File: src/rtl/vga_timing_gen.sv
// Raster timing generator: divides the board clock down to the pixel rate and
// produces scan position, registered sync/blank decode and line/frame pulses.
module vga_timing_gen #(
   parameter int DIV         = 4,
   parameter int H_TOTAL     = 800,
   parameter int H_SYNC      = 96,
   parameter int H_ACT_START = 144,
   parameter int H_ACT_END   = 784,
   parameter int V_TOTAL     = 525,
   parameter int V_SYNC      = 2,
   parameter int V_ACT_START = 35,
   parameter int V_ACT_END   = 515
) (
   input  logic       clk,
   input  logic       rst,
   output logic       pix_en,
   output logic [9:0] hCount,
   output logic [9:0] vCount,
   output logic       hSync,
   output logic       vSync,
   output logic       bright,
   output logic       line_start,
   output logic       frame_start
);

   localparam int            DW       = $clog2(DIV);
   localparam logic [DW-1:0] DIV_LAST = DW'(DIV - 1);
   localparam logic [9:0]    H_LAST   = 10'(H_TOTAL - 1);
   localparam logic [9:0]    V_LAST   = 10'(V_TOTAL - 1);
   localparam logic [9:0]    H_SYNC_C = 10'(H_SYNC);
   localparam logic [9:0]    V_SYNC_C = 10'(V_SYNC);
   localparam logic [9:0]    H_AS     = 10'(H_ACT_START);
   localparam logic [9:0]    H_AE     = 10'(H_ACT_END);
   localparam logic [9:0]    V_AS     = 10'(V_ACT_START);
   localparam logic [9:0]    V_AE     = 10'(V_ACT_END);

   logic [DW-1:0] r_div;
   logic [9:0]    r_h;
   logic [9:0]    r_v;
   logic          r_hsync;
   logic          r_vsync;
   logic          r_bright;
   logic          r_line_start;
   logic          r_frame_start;

   logic [DW-1:0] w_div_next;
   logic [9:0]    w_h_next;
   logic [9:0]    w_v_next;
   logic          w_div_last;
   logic          w_h_wrap;
   logic          w_frame_wrap;

   // Next-state counters; decode below uses these so outputs track the new position.
   always_comb begin
      w_div_last   = (r_div == DIV_LAST);
      w_h_wrap     = w_div_last && (r_h == H_LAST);
      w_frame_wrap = w_h_wrap && (r_v == V_LAST);

      if (w_div_last) begin
         w_div_next = {DW{1'b0}};
      end else begin
         w_div_next = r_div + DW'(1);
      end

      if (!w_div_last) begin
         w_h_next = r_h;
      end else if (w_h_wrap) begin
         w_h_next = 10'd0;
      end else begin
         w_h_next = r_h + 10'd1;
      end

      if (!w_h_wrap) begin
         w_v_next = r_v;
      end else if (r_v == V_LAST) begin
         w_v_next = 10'd0;
      end else begin
         w_v_next = r_v + 10'd1;
      end
   end

   // Counter, decode and pulse registers.
   always_ff @(posedge clk or negedge rst) begin
      if (!rst) begin
         r_div         <= {DW{1'b0}};
         r_h           <= 10'd0;
         r_v           <= 10'd0;
         r_hsync       <= 1'b0;
         r_vsync       <= 1'b0;
         r_bright      <= 1'b0;
         r_line_start  <= 1'b0;
         r_frame_start <= 1'b0;
      end else begin
         r_div         <= w_div_next;
         r_h           <= w_h_next;
         r_v           <= w_v_next;
         r_hsync       <= !(w_h_next < H_SYNC_C);
         r_vsync       <= !(w_v_next < V_SYNC_C);
         r_bright      <= (w_h_next >= H_AS) && (w_h_next < H_AE) &&
                          (w_v_next >= V_AS) && (w_v_next < V_AE);
         r_line_start  <= w_h_wrap;
         r_frame_start <= w_frame_wrap;
      end
   end

   assign pix_en      = w_div_last;
   assign hCount      = r_h;
   assign vCount      = r_v;
   assign hSync       = r_hsync;
   assign vSync       = r_vsync;
   assign bright      = r_bright;
   assign line_start  = r_line_start;
   assign frame_start = r_frame_start;

endmodule

File: config.mk
export PLATFORM = ihp-sg13g2
export DESIGN_NAME = vga_timing_gen
export DESIGN_NICKNAME = d
export VERILOG_FILES = /design/src/rtl/vga_timing_gen.sv
export SDC_FILE = /design/constraint.sdc
export NUM_CORES = 1
export LEC_CHECK = 0
export BUFFER_PORTS_ARGS = -buffer_cell sg13g2_buf_2
export CAP_MARGIN = 20
export CORE_MARGIN = 20
export CORE_UTILIZATION = 55
export CTS_CLUSTER_SIZE = 6
export DETAILED_ROUTE_END_ITERATION = 16
export PLACE_DENSITY = 0.83
export SYNTH_ARGS = -nofsm -noshare
export SYNTH_HDL_FRONTEND = slang
export SYNTH_SLANG_ARGS = --single-unit
export TNS_END_PERCENT = 20
File: constraint.sdc
create_clock -name clk -period 2 [get_ports clk]
set_clock_uncertainty 0.05 [all_clocks]
set_input_delay 0.2 -clock clk [delete_from_list [all_inputs] [get_ports clk]]
set_output_delay 0.2 -clock clk [all_outputs]
set_load 0.01 [all_outputs]
==> out/results.ini, run 1 <==
[global_route]
grt_max_degree=9
grt_usage_pct=5.80
overflow=0
grt_pass1_vias=1161
grt_pass1_wl_um=7100
grt_antenna_before_repair=0

[place]
io_buffer_count=27
dp_cells=166
gp_congestion=0.494
hpwl_um=3460

[cts]
cts.sinks=27
cts_made_buffers=5
postCtsSetupRepairBufs=0
cts.repair.resized=0
insertion_delay_ps=210
cts_tree=done
clock_path_buffers=2
cts_max_level=2
cts_hold_buffers=0
path_clk_slew_ps=70
cts-root-buf=buf_2

[detailed_routing]
ant_nets=0
drc=0
num_vias=1113
routed-wl-metal3_um=1850
wl_per_cell_um=25.3
wl_metal2_um=2270
drtPass1Iterations=4
drt-vias-per-instance=6.47
top_layer=Metal4
metal4_length_um=230
wl_um=4350
drt_iter0_markers=83

[critical_path]
crit_arrival_ps=1680
crit_path_end_kind=flip-flop
cp_max_fo=8
rrSetupSlack_ps=360
cp-start-kind=flip-flop
critPathKind=flip-flop to flip-flop
cp.required_ps=2040

[yosys]
synth_seq_cells=27
synthCells=137
ys_warn_count=1
synth_area_um2=2480
yosysSeqAreaShare_pct=53.4
synthFlopType=dfrbpq_1
syn_nets=139
synth_top_area_share_pct=53.4
synth_top_area_cell=dfrbpq_1
synth_cell_types=32
avgSynthCellArea_um2=18.1
synth.area.top_cells=dfrbpq_1 (53%), xnor2_1 (5.9%), nand2_1 (3.2%)

[final_layout]
final_common_cell=buf_2
area_delta_synth_final_pct=12.5
insertedDiodeCount=0
drive_gt1_share_pct=22.7
final_net_count=175
final_cells=172
final_cell_mix=buf_2 (32), dfrbpq_1 (27), nand2_1 (11)

[floorplanning]
nWellTaps=0
die_w_um=107
core_um2=4290
die_h_um=107
pin_count=28
dieArea_um2=11500
num_rows=17
initial_utilization_pct=57.8

[outcome]
status=finished clean

[timing]
setup_tns_ps=0
drv_fanout=0
slew_viol_final=0
rsz0062_at_grt=no
maxSlewHeadroom_pct=89.2
tightestPinTransition_ps=270
hold_viol=0
final.period_utilization_pct=82.1
max_freq_mhz=609
setup-violations-final=0
period_minus_slack_ps=1640

[run]
drv_cap=0

[pwr]
p_per_area_nw_per_um2=314
finalPower_uw=876
ir_drop_mv=1.92
power_leakage_uw=0.109

[hold_path]
hp-class=primary input to async pin

stage by stage:
stage / utilization [%] / cell area, um^2 / worst slack (ps) / hold WS, ps
floorplan: - / 2480 / 533 / 216
global placement: 63.8 / 2740 / 472 / 232
detailed placement: 63.8 / 2740 / 370 / 238
CTS: 65.0 / 2790 / 340 / 160
global route: 65.0 / 2790 / 173 / 145
finish: 65.0 / 2790 / 357 / 164
state kept, by name (all words and copies together) (netlist names):
name / count
hCount: 10
vCount: 10
r_div: 2
bright: 1
frame_start: 1
hSync: 1
line_start: 1
vSync: 1
routing by layer:
metal / GRT usage (%) / vias up
Metal4: 0.131 / 0
Metal1: - / 576
Metal5: 0 / -
Metal2: 15.5 / 495
Metal3: 8.52 / 42
power by group:
group | total (uW) | internal (uW) | switching, uW
clock network | 154 | 51.8 | 102
registers | 715 | 714 | 0
logic | 8.07 | 1.41 | 6.64
total | 876 | 768 | 109
final cells by class:
cell class	count	area (um^2)
Clock inverter	1	5.44
Multi-Input combinational cell	103	1110
Inverter	6	34.5
Fill cell	208	1500
Clock buffer	5	45.4
Sequential cell	27	1320
Timing Repair Buffer	30	267
critical path, cell delays in order (launching register included):
cell	delay (ps)
dfrbpq_1	250
nand4_1	280
nor2_2	190
nand2_2	150
a21o_1	150
mux2_2	150
or4_1	220
a22oi_1	80
synth_stat cells, drive strengths merged (3+ instances only):
library cell	number
nand2	12
nand2b	4
nor4	4
or2	3
nor3	8
nor2	8
nand3	6
dfrbpq	27
nand4	5
xor2	5
a21oi	8
inv	6
xnor2	10
a21o	6
o21ai	5
and2	4
and3	4
worst paths after layout:
kind,start,end,cells after the start
setup / recovery,r_div[0],bright,7
hold / removal,rst,hSync,1
setup reg to reg,r_div[0],bright,7
hold reg to reg,r_div[1],r_div[1],1
max in group asynchronous,rst,vCount[8],3
min in group clk,r_div[1],r_div[1],1
cell families (layout without fill, tap and decap cells):
kind of cell	Yosys count	count (layout)	synth area share, %
xor gates and xnor gates	15	15	8.79
and+or+nand+nor	64	64	25.1
muxes	2	2	1.54
buffers and inverters	7	42	1.69
AOI/OAI and AO/OA	22	22	9.45
DFF	27	27	53.4
(Power assumes the default switching activity.)
==> run 2: changes to the inputs <==
==> constraint.sdc (replaced) <==
create_clock -name clk -period 1.52 [get_ports clk]
set_clock_uncertainty 0.05 [all_clocks]
set_input_delay 0.152 -clock clk [delete_from_list [all_inputs] [get_ports clk]]
set_output_delay 0.152 -clock clk [all_outputs]
set_load 0.01 [all_outputs]
==> out/results.ini, run 2 (same netlist as run 1, synthesis figures left out) <==
[cts]
path_clk_slew_ps=80  ; about the same
insertion_delay_ps=210  ; about the same
cts_max_level=2  ; unchanged
cts_tree=done
cts_made_buffers=5  ; unchanged
clock_path_buffers=2  ; unchanged
cts-root-buf=buf_2
cts.sinks=27  ; unchanged

[pwr]
intPower_uw=1010  ; +32%
ir_drop_mv=4.74  ; +150%
swShare_pct=12.9  ; +0.48 points
p_per_area_nw_per_um2=386  ; +23%
power.switching_uw=150  ; +38%
clkPwrFrac_pct=17.9  ; +0.4 points
comb_power_share_pct=1.0  ; about the same
seq_power_share_pct=81.1  ; -0.4 points
power_leakage_uw=0.0942  ; -13%

[final_layout]
drive_gt1_share_pct=29.2  ; +6.6 points
final_cells=195  ; +13%
area_delta_synth_final_pct=21.5
final_util_pct=70.2  ; +5.2 points
nFillCells=220  ; +5.8%
final_cell_mix=buf_2 (34), buf_1 (23), dfrbpq_1 (18)
final_common_cell=buf_2
insertedDiodeCount=0  ; unchanged
final_net_count=198  ; +13%

[critical_path]
crit_start=vCount[0]
path_cells=and2_1 -> and4_2 -> nand2_1 -> a21o_1 -> mux2_2 -> or4_1 -> a22oi_1
crit_arrival_ps=1460  ; -220 ps
cp.required_ps=1550  ; -490 ps
cp-start-kind=flip-flop
crit_path_end_kind=flip-flop
cp_slowest_stage_delay_ps=240  ; -40 ps
cp_slowest_cell=and4_2
r2r_start=vCount[0]
cp_max_fo=6  ; -2
critPathKind=flip-flop to flip-flop

[place]
dp_cells=180  ; +8.4%
pre_cts_slack_ps=73.1  ; -297 ps
io_buffer_count=27  ; unchanged
hpwl_um=3640  ; +5.1%
gp_congestion=0.493  ; -0.28%

[hold_path]
hp-class=primary input to async pin

[detailed_routing]
drtPass1Iterations=4  ; unchanged
drt_iter0_markers=99  ; +19%
wl_per_cell_um=24.1  ; -4.7%
ant_nets=0  ; unchanged
routed-wl-metal3_um=2030  ; +10%
wl_um=4700  ; +8.0%
drt-vias-per-instance=6.17  ; -4.6%
metal4_length_um=111  ; -52%
wl_metal2_um=2550  ; +12%
drc=0  ; unchanged
num_vias=1204  ; +8.2%

[global_route]
grt_antenna_before_repair=0  ; unchanged
grt_usage_pct=5.94  ; +0.13 points
grt_max_degree=9  ; unchanged
grt_pass1_wl_um=7290  ; +2.7%
grt_pass1_vias=1163  ; +0.17%
overflow=0  ; unchanged

[timing]
hold_viol=0  ; unchanged
setup-violations-final=0  ; unchanged
maxSlewHeadroom_pct=89.9  ; +0.70 points
tightestPinTransition_ps=252  ; -17.4 ps
period_minus_slack_ps=1430  ; -211 ps
drv_fanout=0  ; unchanged
final.period_utilization_pct=94.2  ; +12 points
slew_viol_final=0  ; unchanged
fin_ws_ps=88.5  ; -269 ps
max_freq_mhz=699  ; +15%

[floorplanning]
initial_utilization_pct=57.8  ; unchanged
num_rows=17  ; unchanged
nWellTaps=0  ; unchanged
die_w_um=107  ; unchanged
die_h_um=107  ; unchanged
core_um2=4290  ; unchanged
dieArea_um2=11500  ; unchanged
pin_count=28  ; unchanged

[run]
drv_cap=0  ; unchanged

[outcome]
status=finished clean

==> run 2: cell types whose count changed in the layout (fill, tap and decap cells not counted), sizes merged <==
| cell | delta |
|---|---|
| buf | +23 |
==> run 2: worst max-delay path, delay by kind of cell, from the launching register on <==
family / cells / cell delay [ps]
compound gates: 2 / 230
flops: 1 / 210
mux: 1 / 150
simple gates: 4 / 680
==> run 2: area by class of cell <==
type	count	area, um^2	share of cell area (%)
Clock buffer	5	45.4	1.51
Clock inverter	1	5.44	0.181
Inverter	6	39.9	1.33
Multi-Input combinational cell	103	1140	37.7
Sequential cell	27	1340	44.5
Timing Repair Buffer	53	445	14.8
==> run 2: what timing repair did <==
action	4_1_cts	5_1_grt
endpoints found under the setup margin	0	1
resized for setup	0	17
setup buffers	0	9
hold buffers	0	0
==> run 2: metal layers <==
metal,GRT usage [%],part of all wire (%),vias up
Metal5,0,0,-
Metal4,0,2.4,0
Metal3,8.88,43,26
Metal2,15.8,54,557
Metal1,-,-,621
==> run 2: path summary, 6_finish.rpt <==
check / end / depth (start not counted) / slack, ps
worst max-delay path: bright / 7 / 90
max in group asynchronous: vCount[4] / 2 / 980
worst min register to register: r_div[0] / 1 / 230
worst max register to register: bright / 7 / 90
min in group clk: r_div[0] / 1 / 230
worst min-delay path: hCount[5] / 1 / 140
==> run 2: per-stage QoR <==
stage	hold WS, ps	TNS [ps]	area, um^2	power, uW
2_1_floorplan	199	0	2480	960
3_3_place_gp	233	0	2840	971
6_report	137	0	3010	1160
3_5_place_dp	235	0	2840	972
4_1_cts	135	0	2890	1170
5_1_grt	114	-12.6	3010	1200
==> run 2: power groups by stage <==
stage | combinational [uW] | clock [uW] | sequential [uW]
after detailed placement | 12.2 | 0 | 959
after global routing | 13.0 | 246 | 938
after CTS | 12.2 | 216 | 939
after global placement | 11.6 | 0 | 960
final | 11.9 | 208 | 942
after floorplan | 0.0138 | 0 | 960
==> run 3: changes to the inputs <==
--- a/config.mk
+++ b/config.mk
@@ -8,10 +8,12 @@
 export BUFFER_PORTS_ARGS = -buffer_cell sg13g2_buf_2
 export CAP_MARGIN = 20
 export CORE_MARGIN = 20
-export CORE_UTILIZATION = 55
+export CORE_UTILIZATION = 40
+export CTS_BUF_LIST = sg13g2_buf_2
 export CTS_CLUSTER_SIZE = 6
 export DETAILED_ROUTE_END_ITERATION = 16
-export PLACE_DENSITY = 0.83
+export PLACE_DENSITY = 0.64
+export SETUP_SLACK_MARGIN = 0.5
 export SYNTH_ARGS = -nofsm -noshare
 export SYNTH_HDL_FRONTEND = slang
 export SYNTH_SLANG_ARGS = --single-unit
==> out/results.ini, run 3 (same netlist as run 1, synthesis figures left out) <==
[outcome]
status=finished clean

[timing]
final.period_utilization_pct=89.9  ; -4.3 points
hold_viol=0  ; unchanged
setup_tns_ps=0  ; unchanged
period_minus_slack_ps=1370  ; -65.4 ps
maxSlewHeadroom_pct=91.1  ; +1.2 points
slew_viol_final=0  ; unchanged
tightestPinTransition_ps=223  ; -29.1 ps
drv_fanout=0  ; unchanged
rsz0062_at_grt=yes
max_freq_mhz=732  ; +4.8%
setup-violations-final=0  ; unchanged

[critical_path]
cp-start-kind=flip-flop
crit_buf_inv=2  ; +2
cp.required_ps=1560  ; about the same
path_depth=9  ; +2
rrSetupSlack_ps=150  ; +70 ps
cp_max_fo=5  ; -1
critPathKind=flip-flop to flip-flop
r2r_start=vCount[1]
r2r-end=bright
cp-endpoint=bright
crit_path_end_kind=flip-flop
cp_slowest_cell=dfrbpq_1
crit_family=simple AND/OR/NAND/NOR gates
crit_top_cell=buf_1
crit_arrival_ps=1410  ; -50 ps
path_cells=buf_1 -> nor2_1 -> nand4_1 -> buf_1 -> nor3_2 -> nand2b_1 -> a21o_1 -> nand3_1 -> a22oi_1
crit_start=vCount[1]
cp_slowest_stage_delay_ps=200  ; -40 ps
reg2reg_depth=9  ; +2

[floorplanning]
die_h_um=119  ; +11%
die_w_um=119  ; +11%
nWellTaps=0  ; unchanged
dieArea_um2=14100  ; +23%
num_rows=20  ; +3
pin_count=28  ; unchanged
initial_utilization_pct=41.9  ; -16 points
core_um2=5910  ; +38%

[detailed_routing]
wl_per_cell_um=23.7  ; -1.5%
ant_nets=0  ; unchanged
drtPass1Iterations=4  ; unchanged
drc=0  ; unchanged
drt-vias-per-instance=5.85  ; -5.2%
wl_metal2_um=2820  ; +11%
num_vias=1282  ; +6.5%
drt_iter0_markers=73  ; -26%
wl_um=5200  ; +11%
metal4_length_um=260  ; +130%
routed-wl-metal3_um=2110  ; +3.9%

[cts]
cts_made_buffers=5  ; unchanged
cts_max_level=2  ; unchanged
cts.sinks=27  ; unchanged
cts_tree=done
path_clk_slew_ps=80  ; about the same
cts-root-buf=buf_2
clock_path_buffers=2  ; unchanged
insertion_delay_ps=210  ; about the same

[final_layout]
multi_input_area_um2=1160  ; +2.1%
regArea_um2=1350  ; +0.81%
final_cell_mix=buf_2 (40), buf_1 (40), dfrbpq_2 (15)
nFillCells=340  ; +55%
area_delta_synth_final_pct=31.0
insertedDiodeCount=0  ; unchanged
drive_gt1_share_pct=34.2  ; +5.0 points
final_net_count=220  ; +11%

[pwr]
swShare_pct=13.0  ; +0.17 points
finalPower_uw=1190  ; +2.7%
comb_power_share_pct=1.0  ; about the same
power.switching_uw=156  ; +4.0%
intPower_uw=1040  ; +2.4%
clkPwrFrac_pct=20.0  ; +2.1 points
p_per_area_nw_per_um2=368  ; -4.8%
power_leakage_uw=0.183  ; +94%
seq_power_share_pct=78.9  ; -2.2 points
ir_drop_mv=3.08  ; -35%

[global_route]
grt_usage_pct=5.02  ; -0.92 points
grt_max_degree=9  ; unchanged
grt_pass1_wl_um=7870  ; +7.9%
grt_pass1_vias=1273  ; +9.5%
grt_antenna_before_repair=0  ; unchanged
overflow=0  ; unchanged

[place]
hpwl_um=3620  ; -0.75%
gp_congestion=0.495  ; +0.49%
io_buffer_count=27  ; unchanged

[hold_path]
hp-class=primary input to async pin

[run]
drv_cap=0  ; unchanged

## run 3: changes by cell type in the layout (fill, tap and decap cells not counted), sizes merged
cell	change
buf	+24
## run 3: worst register-to-register path, stage delays in order, from the launching register on
cell and delay (ps):
dfrbpq_1 200, buf_1 120, nor2_1 110, nand4_1 160, buf_1 110, nor3_2 120, nand2b_1 100, a21o_1 110
nand3_1 80, a22oi_1 80
## run 3: worst min-delay path by stage
stage                   from         to  slack [ps]  cells past startpoint
global placement    r_div[0]   r_div[0]         210                      1
detailed placement  r_div[0]   r_div[0]         230                      1
floorplan                rst     bright         200                      0
finish                   rst  vCount[0]         120                      1
CTS                      rst  vCount[0]         120                      1
global route             rst  vCount[0]         100                      1
## run 3: area by class of cell
type | count | area share, %
sequential | 27 | 41.6
multi-input combinational | 103 | 35.7
timing repair buffer | 75 | 19.1
clock buffer | 7 | 1.96
inverter | 6 | 1.45
clock inverter | 1 | 0.168
## run 3: metrics by stage
stage / util [%] / hold slack, ps / instances / area (um^2) / setup WS (ps)
final: 54.8 / 125 / 219 / 3240 / 154
after global routing: 54.8 / 99.4 / 219 / 3240 / 55.9
after CTS: 52.0 / 115 / 204 / 3080 / 175
after detailed placement: 48.1 / 226 / 180 / 2850 / 90.8
after global placement: 48.1 / 210 / 180 / 2850 / 116
after floorplan: - / 199 / 137 / 2490 / 112
## run 3: repair_timing
item | 4_1_cts | 5_1_grt
pin swaps | 8 | 15
gates resized for setup | 11 | 16
hold buffers | 0 | 0
endpoints found under the setup margin | 19 | 21
setup buffers | 16 | 15
## run 3: power by group through the flow
stage	clock network (uW)	registers, uW	logic (uW)
4_1_cts	245	940	12.5
3_3_place_gp	0	961	12.1
5_1_grt	268	938	13.8
2_1_floorplan	0	962	0.0138
3_5_place_dp	0	961	12.4
6_report	239	942	12.3
## run 3: per-layer routing
layer	global-route usage (%)	up-vias	share of wire, %
Metal5	0	-	0
Metal4	0.102	0	5.0
Metal3	7.60	46	41
Metal2	13.1	563	54
Metal1	-	673	-
